===== src/rtl/riscv_if_pkg.sv =====
// Shared types and line geometry for the instruction-fetch responder.
package riscv_if_pkg;

  localparam int LINE_BYTES = 8;
  localparam int LINE_OFS_W = 3;

  typedef enum logic [1:0] {
    IDLE = 2'd0,
    REQ  = 2'd1,
    WAIT = 2'd2
  } imem_state_t;

endpackage


===== src/rtl/imem_responder_if.sv =====
// Instruction memory bus: request/grant handshake plus a single-beat doubleword response.
interface imem_responder_if #(
  parameter int addr_w = 48,
  parameter int data_w = 64
);

  logic              mem_req;
  logic [addr_w-1:0] mem_addr;
  logic              mem_gnt;
  logic              mem_rvalid;
  logic [data_w-1:0] mem_rdata;
  logic              mem_err;

  modport master (
    output mem_req, mem_addr,
    input  mem_gnt, mem_rvalid, mem_rdata, mem_err
  );

  modport slave (
    input  mem_req, mem_addr,
    output mem_gnt, mem_rvalid, mem_rdata, mem_err
  );

endinterface


===== src/rtl/imem_responder.sv =====
// Fetch-side responder: zero-latency hits from a one-doubleword line buffer,
// misses refilled by one request/grant/response transaction at a time.
module imem_responder
  import riscv_if_pkg::*;
#(
  parameter int addr_w = 48,
  parameter int data_w = 64
) (
  input  logic              clk,
  input  logic              reset,
  input  logic [addr_w-1:0] pc,
  input  logic              trap_if,
  input  logic              fence_i,
  output logic [31:0]       instr,
  output logic              ready,
  output logic              fetch_fault,
  imem_responder_if.master  bus
);

  localparam int TAG_W = addr_w - LINE_OFS_W;

  imem_state_t       state_r;
  imem_state_t       state_nxt_s;
  logic              buf_valid_r;
  logic [TAG_W-1:0]  buf_tag_r;
  logic [data_w-1:0] buf_data_r;
  logic              buf_err_r;
  logic              discard_r;
  logic              hit_s;
  logic              unused_pc_s;

  // Instruction-aligned low PC bits never select anything inside the line.
  assign unused_pc_s = ^pc[LINE_OFS_W-2:0];

  // Hit detection and the zero-latency instruction mux.
  always_comb begin
    hit_s       = 1'b0;
    ready       = 1'b0;
    fetch_fault = 1'b0;
    instr       = 32'd0;
    if (buf_valid_r && (buf_tag_r == pc[addr_w-1:LINE_OFS_W]) &&
        !trap_if && !fence_i && (state_r == IDLE)) begin
      hit_s = 1'b1;
    end else begin
      hit_s = 1'b0;
    end
    if (hit_s) begin
      ready       = 1'b1;
      fetch_fault = buf_err_r;
      if (buf_err_r) begin
        instr = 32'd0;
      end else if (pc[LINE_OFS_W-1]) begin
        instr = buf_data_r[data_w-1:32];
      end else begin
        instr = buf_data_r[31:0];
      end
    end else begin
      ready = 1'b0;
    end
  end

  // Next-state logic for the miss transaction.
  always_comb begin
    state_nxt_s = state_r;
    case (state_r)
      IDLE: begin
        if (!hit_s && !trap_if && !fence_i) begin
          state_nxt_s = REQ;
        end else begin
          state_nxt_s = IDLE;
        end
      end
      REQ: begin
        if (bus.mem_gnt) begin
          state_nxt_s = WAIT;
        end else begin
          state_nxt_s = REQ;
        end
      end
      WAIT: begin
        if (bus.mem_rvalid) begin
          state_nxt_s = IDLE;
        end else begin
          state_nxt_s = WAIT;
        end
      end
      default: state_nxt_s = IDLE;
    endcase
  end

  // FSM state register.
  always_ff @(posedge clk or posedge reset) begin
    if (reset) begin
      state_r <= IDLE;
    end else begin
      state_r <= state_nxt_s;
    end
  end

  // Bus request registers and line buffer; a fence during a transaction
  // lets it finish but drops its data.
  always_ff @(posedge clk or posedge reset) begin
    if (reset) begin
      bus.mem_req  <= 1'b0;
      bus.mem_addr <= {addr_w{1'b0}};
      buf_valid_r  <= 1'b0;
      buf_tag_r    <= {TAG_W{1'b0}};
      buf_data_r   <= {data_w{1'b0}};
      buf_err_r    <= 1'b0;
      discard_r    <= 1'b0;
    end else begin
      case (state_r)
        IDLE: begin
          if (fence_i) begin
            buf_valid_r <= 1'b0;
          end else if (!trap_if && !hit_s) begin
            bus.mem_req  <= 1'b1;
            bus.mem_addr <= {pc[addr_w-1:LINE_OFS_W], {LINE_OFS_W{1'b0}}};
            discard_r    <= 1'b0;
          end
        end
        REQ: begin
          if (bus.mem_gnt) begin
            bus.mem_req <= 1'b0;
          end
          if (fence_i) begin
            discard_r   <= 1'b1;
            buf_valid_r <= 1'b0;
          end
        end
        WAIT: begin
          if (bus.mem_rvalid && !discard_r && !fence_i) begin
            buf_tag_r   <= bus.mem_addr[addr_w-1:LINE_OFS_W];
            buf_data_r  <= bus.mem_rdata;
            buf_err_r   <= bus.mem_err;
            buf_valid_r <= 1'b1;
          end
          if (fence_i) begin
            discard_r   <= 1'b1;
            buf_valid_r <= 1'b0;
          end
        end
        default: begin
          bus.mem_req <= 1'b0;
        end
      endcase
    end
  end

endmodule


===== src/flat_wrapper.sv =====
// flat-port wrapper written by rule: the top's interface ports become plain ports
module imem_responder_flat import riscv_if_pkg::*;
#(
  parameter int addr_w = 48,
  parameter int data_w = 64
)
  (clk, reset, pc, trap_if, fence_i, instr, ready, fetch_fault, bus_mem_req, bus_mem_addr, bus_mem_gnt, bus_mem_rvalid, bus_mem_rdata, bus_mem_err);
  imem_responder_if #(.addr_w(addr_w), .data_w(data_w)) bus_i ();
  input  logic clk;
  input  logic reset;
  input  logic [addr_w-1:0] pc;
  input  logic trap_if;
  input  logic fence_i;
  output logic [31:0] instr;
  output logic ready;
  output logic fetch_fault;
  output wire logic [$bits(bus_i.mem_req)-1:0] bus_mem_req;
  output wire logic [$bits(bus_i.mem_addr)-1:0] bus_mem_addr;
  input wire logic [$bits(bus_i.mem_gnt)-1:0] bus_mem_gnt;
  input wire logic [$bits(bus_i.mem_rvalid)-1:0] bus_mem_rvalid;
  input wire logic [$bits(bus_i.mem_rdata)-1:0] bus_mem_rdata;
  input wire logic [$bits(bus_i.mem_err)-1:0] bus_mem_err;
  assign bus_mem_req = bus_i.mem_req;
  assign bus_mem_addr = bus_i.mem_addr;
  assign bus_i.mem_gnt = bus_mem_gnt;
  assign bus_i.mem_rvalid = bus_mem_rvalid;
  assign bus_i.mem_rdata = bus_mem_rdata;
  assign bus_i.mem_err = bus_mem_err;
  imem_responder #(.addr_w(addr_w), .data_w(data_w)) u_core (.clk(clk), .reset(reset), .pc(pc), .trap_if(trap_if), .fence_i(fence_i), .instr(instr), .ready(ready), .fetch_fault(fetch_fault), .bus(bus_i));
endmodule

===== config.mk =====
export PLATFORM = asap7
export DESIGN_NAME = imem_responder_flat
export DESIGN_NICKNAME = d
export VERILOG_FILES = /design/src/rtl/riscv_if_pkg.sv /design/src/rtl/imem_responder_if.sv /design/src/rtl/imem_responder.sv /design/src/flat_wrapper.sv
export SDC_FILE = /design/constraint.sdc
export NUM_CORES = 1
export LEC_CHECK = 0
export BUFFER_PORTS_ARGS = -buffer_cell BUFx2_ASAP7_75t_R
export CORE_ASPECT_RATIO = 2
export CORE_MARGIN = 1
export CORE_UTILIZATION = 30
export CORNER = TC
export DETAILED_ROUTE_END_ITERATION = 7
export MAX_ROUTING_LAYER = M5
export PLACE_DENSITY = 0.6
export REMOVE_ABC_BUFFERS = 1
export SYNTH_ARGS = -nofsm -noshare
export SYNTH_HDL_FRONTEND = slang
export SYNTH_SLANG_ARGS = --single-unit

===== constraint.sdc =====
# times in ps, capacitances in fF
create_clock -name clk -period 910 [get_ports clk]
set_clock_uncertainty 5 [all_clocks]
set_input_delay 91 -clock clk [delete_from_list [all_inputs] [get_ports clk]]
set_output_delay 91 -clock clk [all_outputs]
set_load 10 [all_outputs]

==> reports/qor.yml, run 1 <==
status: "finished with violations"
violations: "slew limit"
via_per_inst: 6.365
grt_pass1_wl_um: 4564
worst_slew_pin_slew_ps: 322.2
cts-buffers-inserted: 17
grt_overflow_total: 0
cts_setup_buffers: 0
yosysSeqAreaShare: 0.4773
place_congestion: 0.5650
finalMaxSlewViolations: 8
timing.final.crit_share: 0.6994
ys_top_cells_by_area: "DFFASRHQNx1 48%, OA21x2 13%, NAND2x1 11%, AO211x2 8.3%, OA211x2 3.2%"
cts_tree: "built"
drtAntennaViolNets: 0
cts_hold_buf: 0
routed_wl_um: 3006
fin_nets: 1259
post-dp-hpwl_um: 2136
p_leak_nw: 115.2
power_frac_clock: 0.239
timing.hold.ws_ps: 28.15
critical_path_required_ps: 814
yosysTopAreaCell: "DFFASRHQNx1"
dr_total_vias: 8701
final_layout_size_suffix_gt1_frac: 0.4579
track_usage: 0.09246
clkSlewWorstSetupHoldPaths_ps: 14
path_max_fanout: 32
path_class: "reg2out"
htreeDepth: 4
ctsResizeCount: 0
cts.path.max_buffers: 2
syn_inst: 815
n_fill_cell: 2019
wl_per_cell_um: 2.199
cp-start-kind: "flop"
hold_path.class: "in2reg"
yosysMostFrequentCell: "NAND2x1"
seq_power_share: 0.395
wl_m3_um: 1517
r2r_slack_ps: 423
grt_pass1_vias: 7964
die_area_um2: 514.9
antenna_cells: 0
first_pass_iters: 4
yosys-top-cells-count: "167 x NAND2x1, 160 x DFFASRHQNx1, 160 x OA21x2"
grt_max_degree: 118
drt-m2-wl_um: 1171
synthToLayoutAreaGrowth_pct: 25.36
fp.dieW_um: 16.55
rsz0062_at_grt: "no"
async_flop_share: 1.000
highest_layer: "M5"
route.m4.wl_um: 218
maxCapViolations: 0
clock_latency_ps: 81
finalHoldViolCount: 0
setup_tns_ps: 0
fmax_mhz: 1571
internal_power_mw: 0.6493
drc: 0
fin_crit_ps: 636.5
pwr-share-comb: 0.365
cts_sinks: 160
yosys.area.top_type_share: 0.4773
p_per_area_nw_per_um2: 6385
final_area_um2: 159.3
syn_area_um2: 127.1
port_buffers: 196
drt_iter0_drc: 103
cp-end-kind: "output port"
setup_violations: 0
ys_types: 29
ys.warnings.count: 1
root_buffer: "BUFx8"
ys.flop_type: "DFFASRHQNx1"
num_rows: 107
die_y_um: 31.11
fin_util: 0.3796
dpl-instance-area_um2: 150.9
ys_seq_elements: 160
power.share.switching: 0.3615
start_util: 0.3028
num_io_pins: 202
cp.arrival_ps: 540
coreArea_um2: 419.7
irDropWorstVdd_v: 0.001432
maxSlewHeadroom: -0.006950
p_sw_mw: 0.3677
avgSynthCellArea_um2: 0.1559
power by group through the flow:
stage	registers, mW	logic [mW]	clock network (mW)
final	0.402	0.371	0.244
after global routing	0.408	0.388	0.256
after CTS	0.403	0.373	0.249
after detailed placement	0.407	0.372	0
after global placement	0.406	0.369	0
after floorplan	0.402	0.317	0
worst paths after layout:
kind                                 startpoint               endpoint  depth (start not counted)
max                        u_core.buf_tag_r[24]              instr[12]                          7
min reg2reg                    u_core.discard_r       u_core.discard_r                          1
max reg2reg                   u_core.state_r[0]  u_core.buf_data_r[51]                          5
min in group asynchronous                 reset  u_core.buf_data_r[15]                          2
max in group asynchronous                 reset   u_core.buf_tag_r[15]                          3
min                           bus_mem_rdata[22]  u_core.buf_data_r[22]                          2
cells in the final DEF (no fill, tap or decap), drive strengths merged:
cell,synthesis,final
XOR2,23,23
OA222,1,1
OA211,35,35
OA22,8,8
AO211,45,45
TIELO,1,3
OAI22,1,1
NAND2,167,167
DFFASRHQN,160,160
AND5,14,14
OR3,2,2
AND2,3,3
AO21,2,2
OR4,2,2
OR2,16,16
AND3,6,6
BUF,59,221
OAI21,1,1
OA21,160,160
INV,86,94
AND4,17,17
XNOR2,1,1
AOI22,2,2
AOI21,2,2
CKINVDC,0,7
TIEHI,1,160
layer usage:
metal  vias up  GRT usage
M3         411     0.1459
M7           -          -
M2        4974     0.1538
M4          83    0.02386
M6           0          -
M1        3233          -
M5           0    0.02339
worst max-delay path, stage by stage (launching register included):
cell and delay (ps):
DFFASRHQNx1 75, XOR2x2 44, AND5x1 41, AND5x1 45, AND5x2 39, AND3x1 106, OA211x2 52, BUFx2 39
state kept, by name, summed over array words and instances (netlist names):
register / count
u_core.state_r: 2
u_core.bus.mem_addr: 45
u_core.discard_r: 1
u_core.buf_data_r: 64
u_core.bus.mem_req: 1
u_core.buf_err_r: 1
u_core.buf_valid_r: 1
u_core.buf_tag_r: 45
kinds of logic after synthesis:
kind of cell / Yosys count / synth area share
compound gates: 257 / 0.2614
xor+xnor: 24 / 0.03052
buf+inv: 145 / 0.06712
other cells: 2 / 0.0006884
simple gates: 227 / 0.1630
flops: 160 / 0.4773
through the flow:
| step | worst slack [ps] | total power [mW] | cells |
|---|---|---|---|
| final | 273.5 | 1.017 | 1367 |
| after global routing | 242.6 | 1.052 | 1367 |
| after CTS | 263.4 | 1.025 | 1367 |
| after detailed placement | 318.1 | 0.7787 | 1335 |
| after global placement | 318.0 | 0.7754 | 1335 |
| after floorplan | -65.99 | 0.7194 | 917 |
area by class of cell:
| type | instances | area (um2) | area share |
|---|---|---|---|
| inverter | 86 | 3.805 | 0.02389 |
| multi-input combinational | 508 | 57.81 | 0.3629 |
| clock inverter | 15 | 3.135 | 0.01968 |
| sequential | 160 | 60.65 | 0.3807 |
| tie | 163 | 7.130 | 0.04476 |
| clock buffer | 17 | 5.307 | 0.03332 |
| timing repair buffer | 204 | 15.22 | 0.09555 |
| tap | 214 | 6.240 | 0.03917 |
No activity file was read; power rests on OpenSTA's default activity.
==> run 2: changes to the inputs <==
Settings changed: PLACE_DENSITY 0.6 to 0.62.
Clock period 910 ps to 580 ps, I/O delays scaled along.
==> run 2 against run 1 <==
  * The run now ends clean
  * Combinational power grew 60%
  * Routed wire length grew 0.83%
  * Sequential share of layout area shrank 1.2 points
  * First-iteration DRC count grew 20%
  * Global-route usage grew 0.20 points
  * Hold slack lost 19 ps
  * Worst setup slack lost 240 ps
  * Non-clock buffer count grew 78
  * Total power grew 58%
  * Die area is the same
  * Critical path depth grew 1
  * Final area grew 3.2%
  * Critical endpoint is now instr[2]
  * Largest cell class unchanged
==> reports/qor.yml, run 2 (synthesis results as in run 1) <==
largest_reg_flops: 64
start_util: 0.3028
synthToLayoutAreaGrowth_pct: 29.34
finalMaxSlewViolations: 0
grt_max_degree: 83
multi_input_area_um2: 57.81
cts_sinks: 160
mostFrequentLayoutCell: "BUFx2"
crit_path_max_incr_delay_ps: 75
grt_pass1_wl_um: 4688
drt_iter0_drc: 124
dp.cells: 1346
slowest_stage: "DFFASRHQNx1"
max_flop_register: "u_core.buf_data_r"
hold_path.class: "in2reg"
r2r-end: "u_core.bus.mem_addr[20]"
grt_pass1_vias: 8585
clock_latency_ps: 81
drtAntennaViolNets: 0
wl_per_cell_um: 2.098
fmax_mhz: 1824
cts_tree: "built"
r2r_slack_ps: 138
worst_slew_pin_slew_ps: 257.9
finalHoldViolCount: 0
fin_crit_ps: 548.2
setup_violations: 0
cp-start-kind: "flop"
routed_wl_um: 3031
timing.final.crit_share: 0.9452
dr_total_vias: 8964
cts-buffers-inserted: 17
crit_chain: "XOR2x2 -> AND5x1 -> AND5x1 -> AND5x2 -> AND3x1 -> BUFx3 -> OA211x2 -> BUFx2"
path_class: "reg2out"
maxSlewHeadroom: 0.1942
rsz0062_at_grt: "no"
place_congestion: 0.5617
p_per_area_nw_per_um2: 9773
whs_path_depth: 4
status: "complete, no violations"
num_rows: 107
irDropWorstVdd_v: 0.002731
dpl-instance-area_um2: 152.0
root_buffer: "BUFx8"
htreeDepth: 4
regArea_um2: 60.65
track_usage: 0.09448
n_fill_cell: 2040
finalPower_mw: 1.606
post-dp-hpwl_um: 2190
largest_registers: "u_core.buf_data_r: 64 flops, u_core.buf_tag_r: 45 flops, u_core.bus.mem_addr: 45 flops"
die_y_um: 31.11
p_leak_nw: 122.3
critPathBufInv: 2
path_max_fanout: 32
final_layout_size_suffix_gt1_frac: 0.4923
min_from: "bus_mem_gnt"
via_per_inst: 6.203
post-place-ws_ps: 108.1
die_area_um2: 514.9
crit_top_cell: "AND5x1"
fin_nets: 1337
clkSlewWorstSetupHoldPaths_ps: 13
final_area_um2: 164.4
coreArea_um2: 419.7
grt_overflow_total: 0
fin_util: 0.3917
final_cells: 1445
port_buffers: 196
reg2reg_from: "u_core.buf_tag_r[13]"
cp.arrival_ps: 485
final_cell_mix: "265 x BUFx2, 167 x NAND2x1, 160 x OA21x2, 160 x DFFASRHQNx1, 160 x TIEHIx1"
antenna_cells: 0
drc: 0
num_io_pins: 202
first_pass_iters: 3
cts_setup_buffers: 0
critical_path.top_delay_family: "simple AND/OR/NAND/NOR gates"
crit_cells: 8
cts.path.max_buffers: 2
fin_ws_ps: 31.79
fp.dieW_um: 16.55
critical_path_required_ps: 517
reg2reg_depth: 7
cp-end-kind: "output port"
worstHoldEndpoint: "u_core.state_r[1]"
maxCapViolations: 0
run 2: power by group:
group	leakage (nW)	total [mW]	switching, mW	internal, mW
Combinational	80.4	0.594	0.309	0.285
Sequential	31.2	0.632	0.103	0.529
Clock	10.7	0.380	0.148	0.232
run 2: per-layer routing:
metal	wire length, um	vias to the layer above	GRT usage	part of all wire
M1	-	3388	-	-
M2	1138	5045	0.1514	0.38
M3	1556	431	0.1523	0.51
M4	221	100	0.02341	0.073
M5	115	0	0.02687	0.038
M6	0	0	-	0
M7	0	-	-	0
run 2: area by class of cell:
type,instances,share of cell area
timing repair buffer,282,0.1292
tap,214,0.03797
tie,163,0.04338
clock buffer,23,0.03779
clock inverter,9,0.007718
inverter,86,0.02315
sequential,160,0.3690
multi-input combinational,508,0.3517
run 2: how the worst max path moves through the flow:
stage                          from  slack (ps)                    to
2_1_floorplan     u_core.state_r[0]        -395  u_core.buf_data_r[0]
3_3_place_gp                 pc[27]         108             instr[25]
3_5_place_dp                 pc[27]         108             instr[25]
4_1_cts        u_core.buf_tag_r[31]          24             instr[25]
5_1_grt        u_core.buf_tag_r[31]           9              instr[2]
6_report       u_core.buf_tag_r[31]          32              instr[2]
run 2: repair_timing:
| item | CTS | global route |
|---|---|---|
| endpoints found under the hold margin | 67 | 0 |
| hold buffers | 67 | 0 |
| gates resized for setup | 0 | 0 |
run 2: metrics by stage:
stage                     hold WS [ps]  TNS (ps)
after detailed placement         54.48         0
after global routing             5.397         0
after floorplan                  52.37    -46362
final                            9.312         0
after CTS                        3.179         0
after global placement           54.80         0
run 2: worst reg2reg max path: stages, from the launching register on:
cell	delay [ps]
DFFASRHQNx1	68
XOR2x1	32
OA211x2	31
AND5x1	41
AND5x1	47
BUFx3	74
AO211x2	99
OA21x2	22
==> run 3: changes to the inputs <==
Settings changed: REMOVE_ABC_BUFFERS 1 to default.
==> run 3 against run 2 <==
  * Combinational power rose by 1%
  * Total power up 0.17%
  * Flip-flop and latch count is the same
  * Critical path depth stayed put
  * Count of clock-buffer cells in the layout decreased by 1
  * Highest routed layer unchanged
  * Worst setup slack got worse by 13 ps
  * Utilization decreased by 0.13 points
  * Sequential share of layout area rose by 0.12 points
  * Die area is the same
  * Global-route usage rose by 0.57 points
  * Routed wire length is 7.4% higher
==> reports/qor.yml, run 3 (synthesis results as in run 1) <==
synthToLayoutAreaGrowth_pct: 28.92
cp-start-kind: "flop"
critical_path_required_ps: 517
timing.final.crit_share: 0.9683
finalMaxSlewViolations: 0
setup_violations: 0
n_fill_cell: 2021
fin_ws_ps: 18.37
mostFrequentLayoutCell: "BUFx2"
cp.arrival_ps: 499
coreArea_um2: 419.7
fmax_mhz: 1781
grt_pass1_wl_um: 4882
fin_nets: 1335
via_per_inst: 6.238
critical_path.top_delay_family: "simple AND/OR/NAND/NOR gates"
largest_reg_flops: 64
critPathBufInv: 2
finalHoldViolCount: 0
die_area_um2: 514.9
post-place-ws_ps: 98.40
largest_registers: "u_core.buf_data_r: 64 flops, u_core.buf_tag_r: 45 flops, u_core.bus.mem_addr: 45 flops"
internal_power_mw: 1.038
drtAntennaViolNets: 0
dpl-instance-area_um2: 151.7
irDropWorstVdd_v: 0.002870
crit_top_cell: "AND5x1"
setup_tns_ps: 0
regArea_um2: 60.65
first_pass_iters: 3
path_class: "reg2out"
crit_chain: "XOR2x2 -> AND5x1 -> AND5x1 -> AND5x2 -> AND3x1 -> BUFx6f -> OA211x2 -> BUFx2"
finalPower_mw: 1.609
clkSlewWorstSetupHoldPaths_ps: 13
grt_pass1_vias: 8542
timing.hold.ws_ps: 6.354
place_congestion: 0.6044
power.share.switching: 0.3545
final_area_um2: 163.8
dr_total_vias: 9001
rsz0062_at_grt: "no"
htreeDepth: 4
antenna_cells: 0
grt_max_degree: 97
start_util: 0.3028
cts.path.max_buffers: 2
final_cell_mix: "266 x BUFx2, 167 x NAND2x1, 160 x OA21x2, 160 x DFFASRHQNx1, 160 x TIEHIx1"
final_layout_size_suffix_gt1_frac: 0.4915
root_buffer: "BUFx8"
wl_per_cell_um: 2.255
p_leak_nw: 121.6
ctsResizeCount: 0
grt_overflow_total: 0
fp.dieW_um: 16.55
cts-buffers-inserted: 17
fin_crit_ps: 561.6
crit_path_max_incr_delay_ps: 79
die_y_um: 31.11
maxCapViolations: 0
pwr-share-comb: 0.373
track_usage: 0.1002
worst_slew_pin_slew_ps: 188.4
cp-end-kind: "output port"
slowest_stage: "DFFASRHQNx1"
drc: 0
seq_power_share: 0.394
multi_input_area_um2: 57.81
num_rows: 107
status: "complete, no violations"
num_io_pins: 202
hold_path.class: "in2async"
cts_sinks: 160
path_max_fanout: 21
p_sw_mw: 0.5705
maxSlewHeadroom: 0.4113
routed_wl_um: 3254
drt_iter0_drc: 137
power_frac_clock: 0.232
p_per_area_nw_per_um2: 9821
max_flop_register: "u_core.buf_data_r"
port_buffers: 196
cts_setup_buffers: 0
cts_tree: "built"
clock_latency_ps: 82
post-dp-hpwl_um: 2432
==> run 3: cell count changes in the layout (fill, tap and decap cells not counted) <==
cell          change
BUFx10            -2
INVx5             -1
BUFx6f            +2
BUFx2             +1
CKINVDCx5p33      -1
BUFx3             -4
INVx6             +1
INVx4             +2
==> run 3: cell type report <==
cell class | count | share of cell area
inverter | 86 | 0.02323
clock buffer | 22 | 0.03666
tie | 163 | 0.04352
multi-input combinational | 508 | 0.3529
sequential | 160 | 0.3702
clock inverter | 10 | 0.006941
timing repair buffer | 280 | 0.1285
tap | 214 | 0.03809
==> run 3: repair_timing <==
item                                    in CTS  in global routing
hold endpoints to repair                   105                  0
endpoints found under the setup margin       0                  0
hold buffers                                68                  0
==> run 3: per-layer routing <==
metal	vias up	routed length (um)	global-route usage
M7	-	0	-
M6	0	0	-
M5	0	135	0.02749
M4	96	250	0.02529
M3	453	1703	0.1673
M2	5067	1164	0.1539
M1	3385	-	-
==> run 3: worst paths after layout <==
check / startpoint / to / slack [ps] / cells after the start
max in group asynchronous: reset / u_core.buf_tag_r[11] / 423 / 4
hold / removal: reset / u_core.buf_data_r[4] / 6 / 3
min in group clk: pc[25] / u_core.bus.mem_addr[25] / 8 / 3
setup reg to reg: u_core.buf_tag_r[13] / u_core.bus.mem_addr[7] / 140 / 7
hold reg to reg: u_core.discard_r / u_core.discard_r / 54 / 1
setup / recovery: u_core.buf_tag_r[31] / instr[25] / 18 / 8
==> run 3: worst reg2reg max path, stage delays in order (launching register included) <==
cell and delay (ps):
DFFASRHQNx1 67, XOR2x1 37, OA211x2 33, AND5x1 41, AND5x1 47, BUFx3 86
AO211x2 79, OA21x2 22
==> run 3: power by group through the flow <==
stage                     registers, mW  logic (mW)  clock network [mW]
after floorplan                   0.631       0.495                   0
after global placement            0.640       0.591                   0
after detailed placement          0.641       0.595                   0
after CTS                         0.634       0.606               0.381
after global routing              0.642       0.627               0.392
final                             0.634       0.601               0.374
==> run 3: per-stage QoR <==
step	std cells	util
after floorplan	976	-
after detailed placement	1343	0.3616
after global routing	1443	0.3904
final	1443	0.3904
after global placement	1343	0.3616
after CTS	1443	0.3904
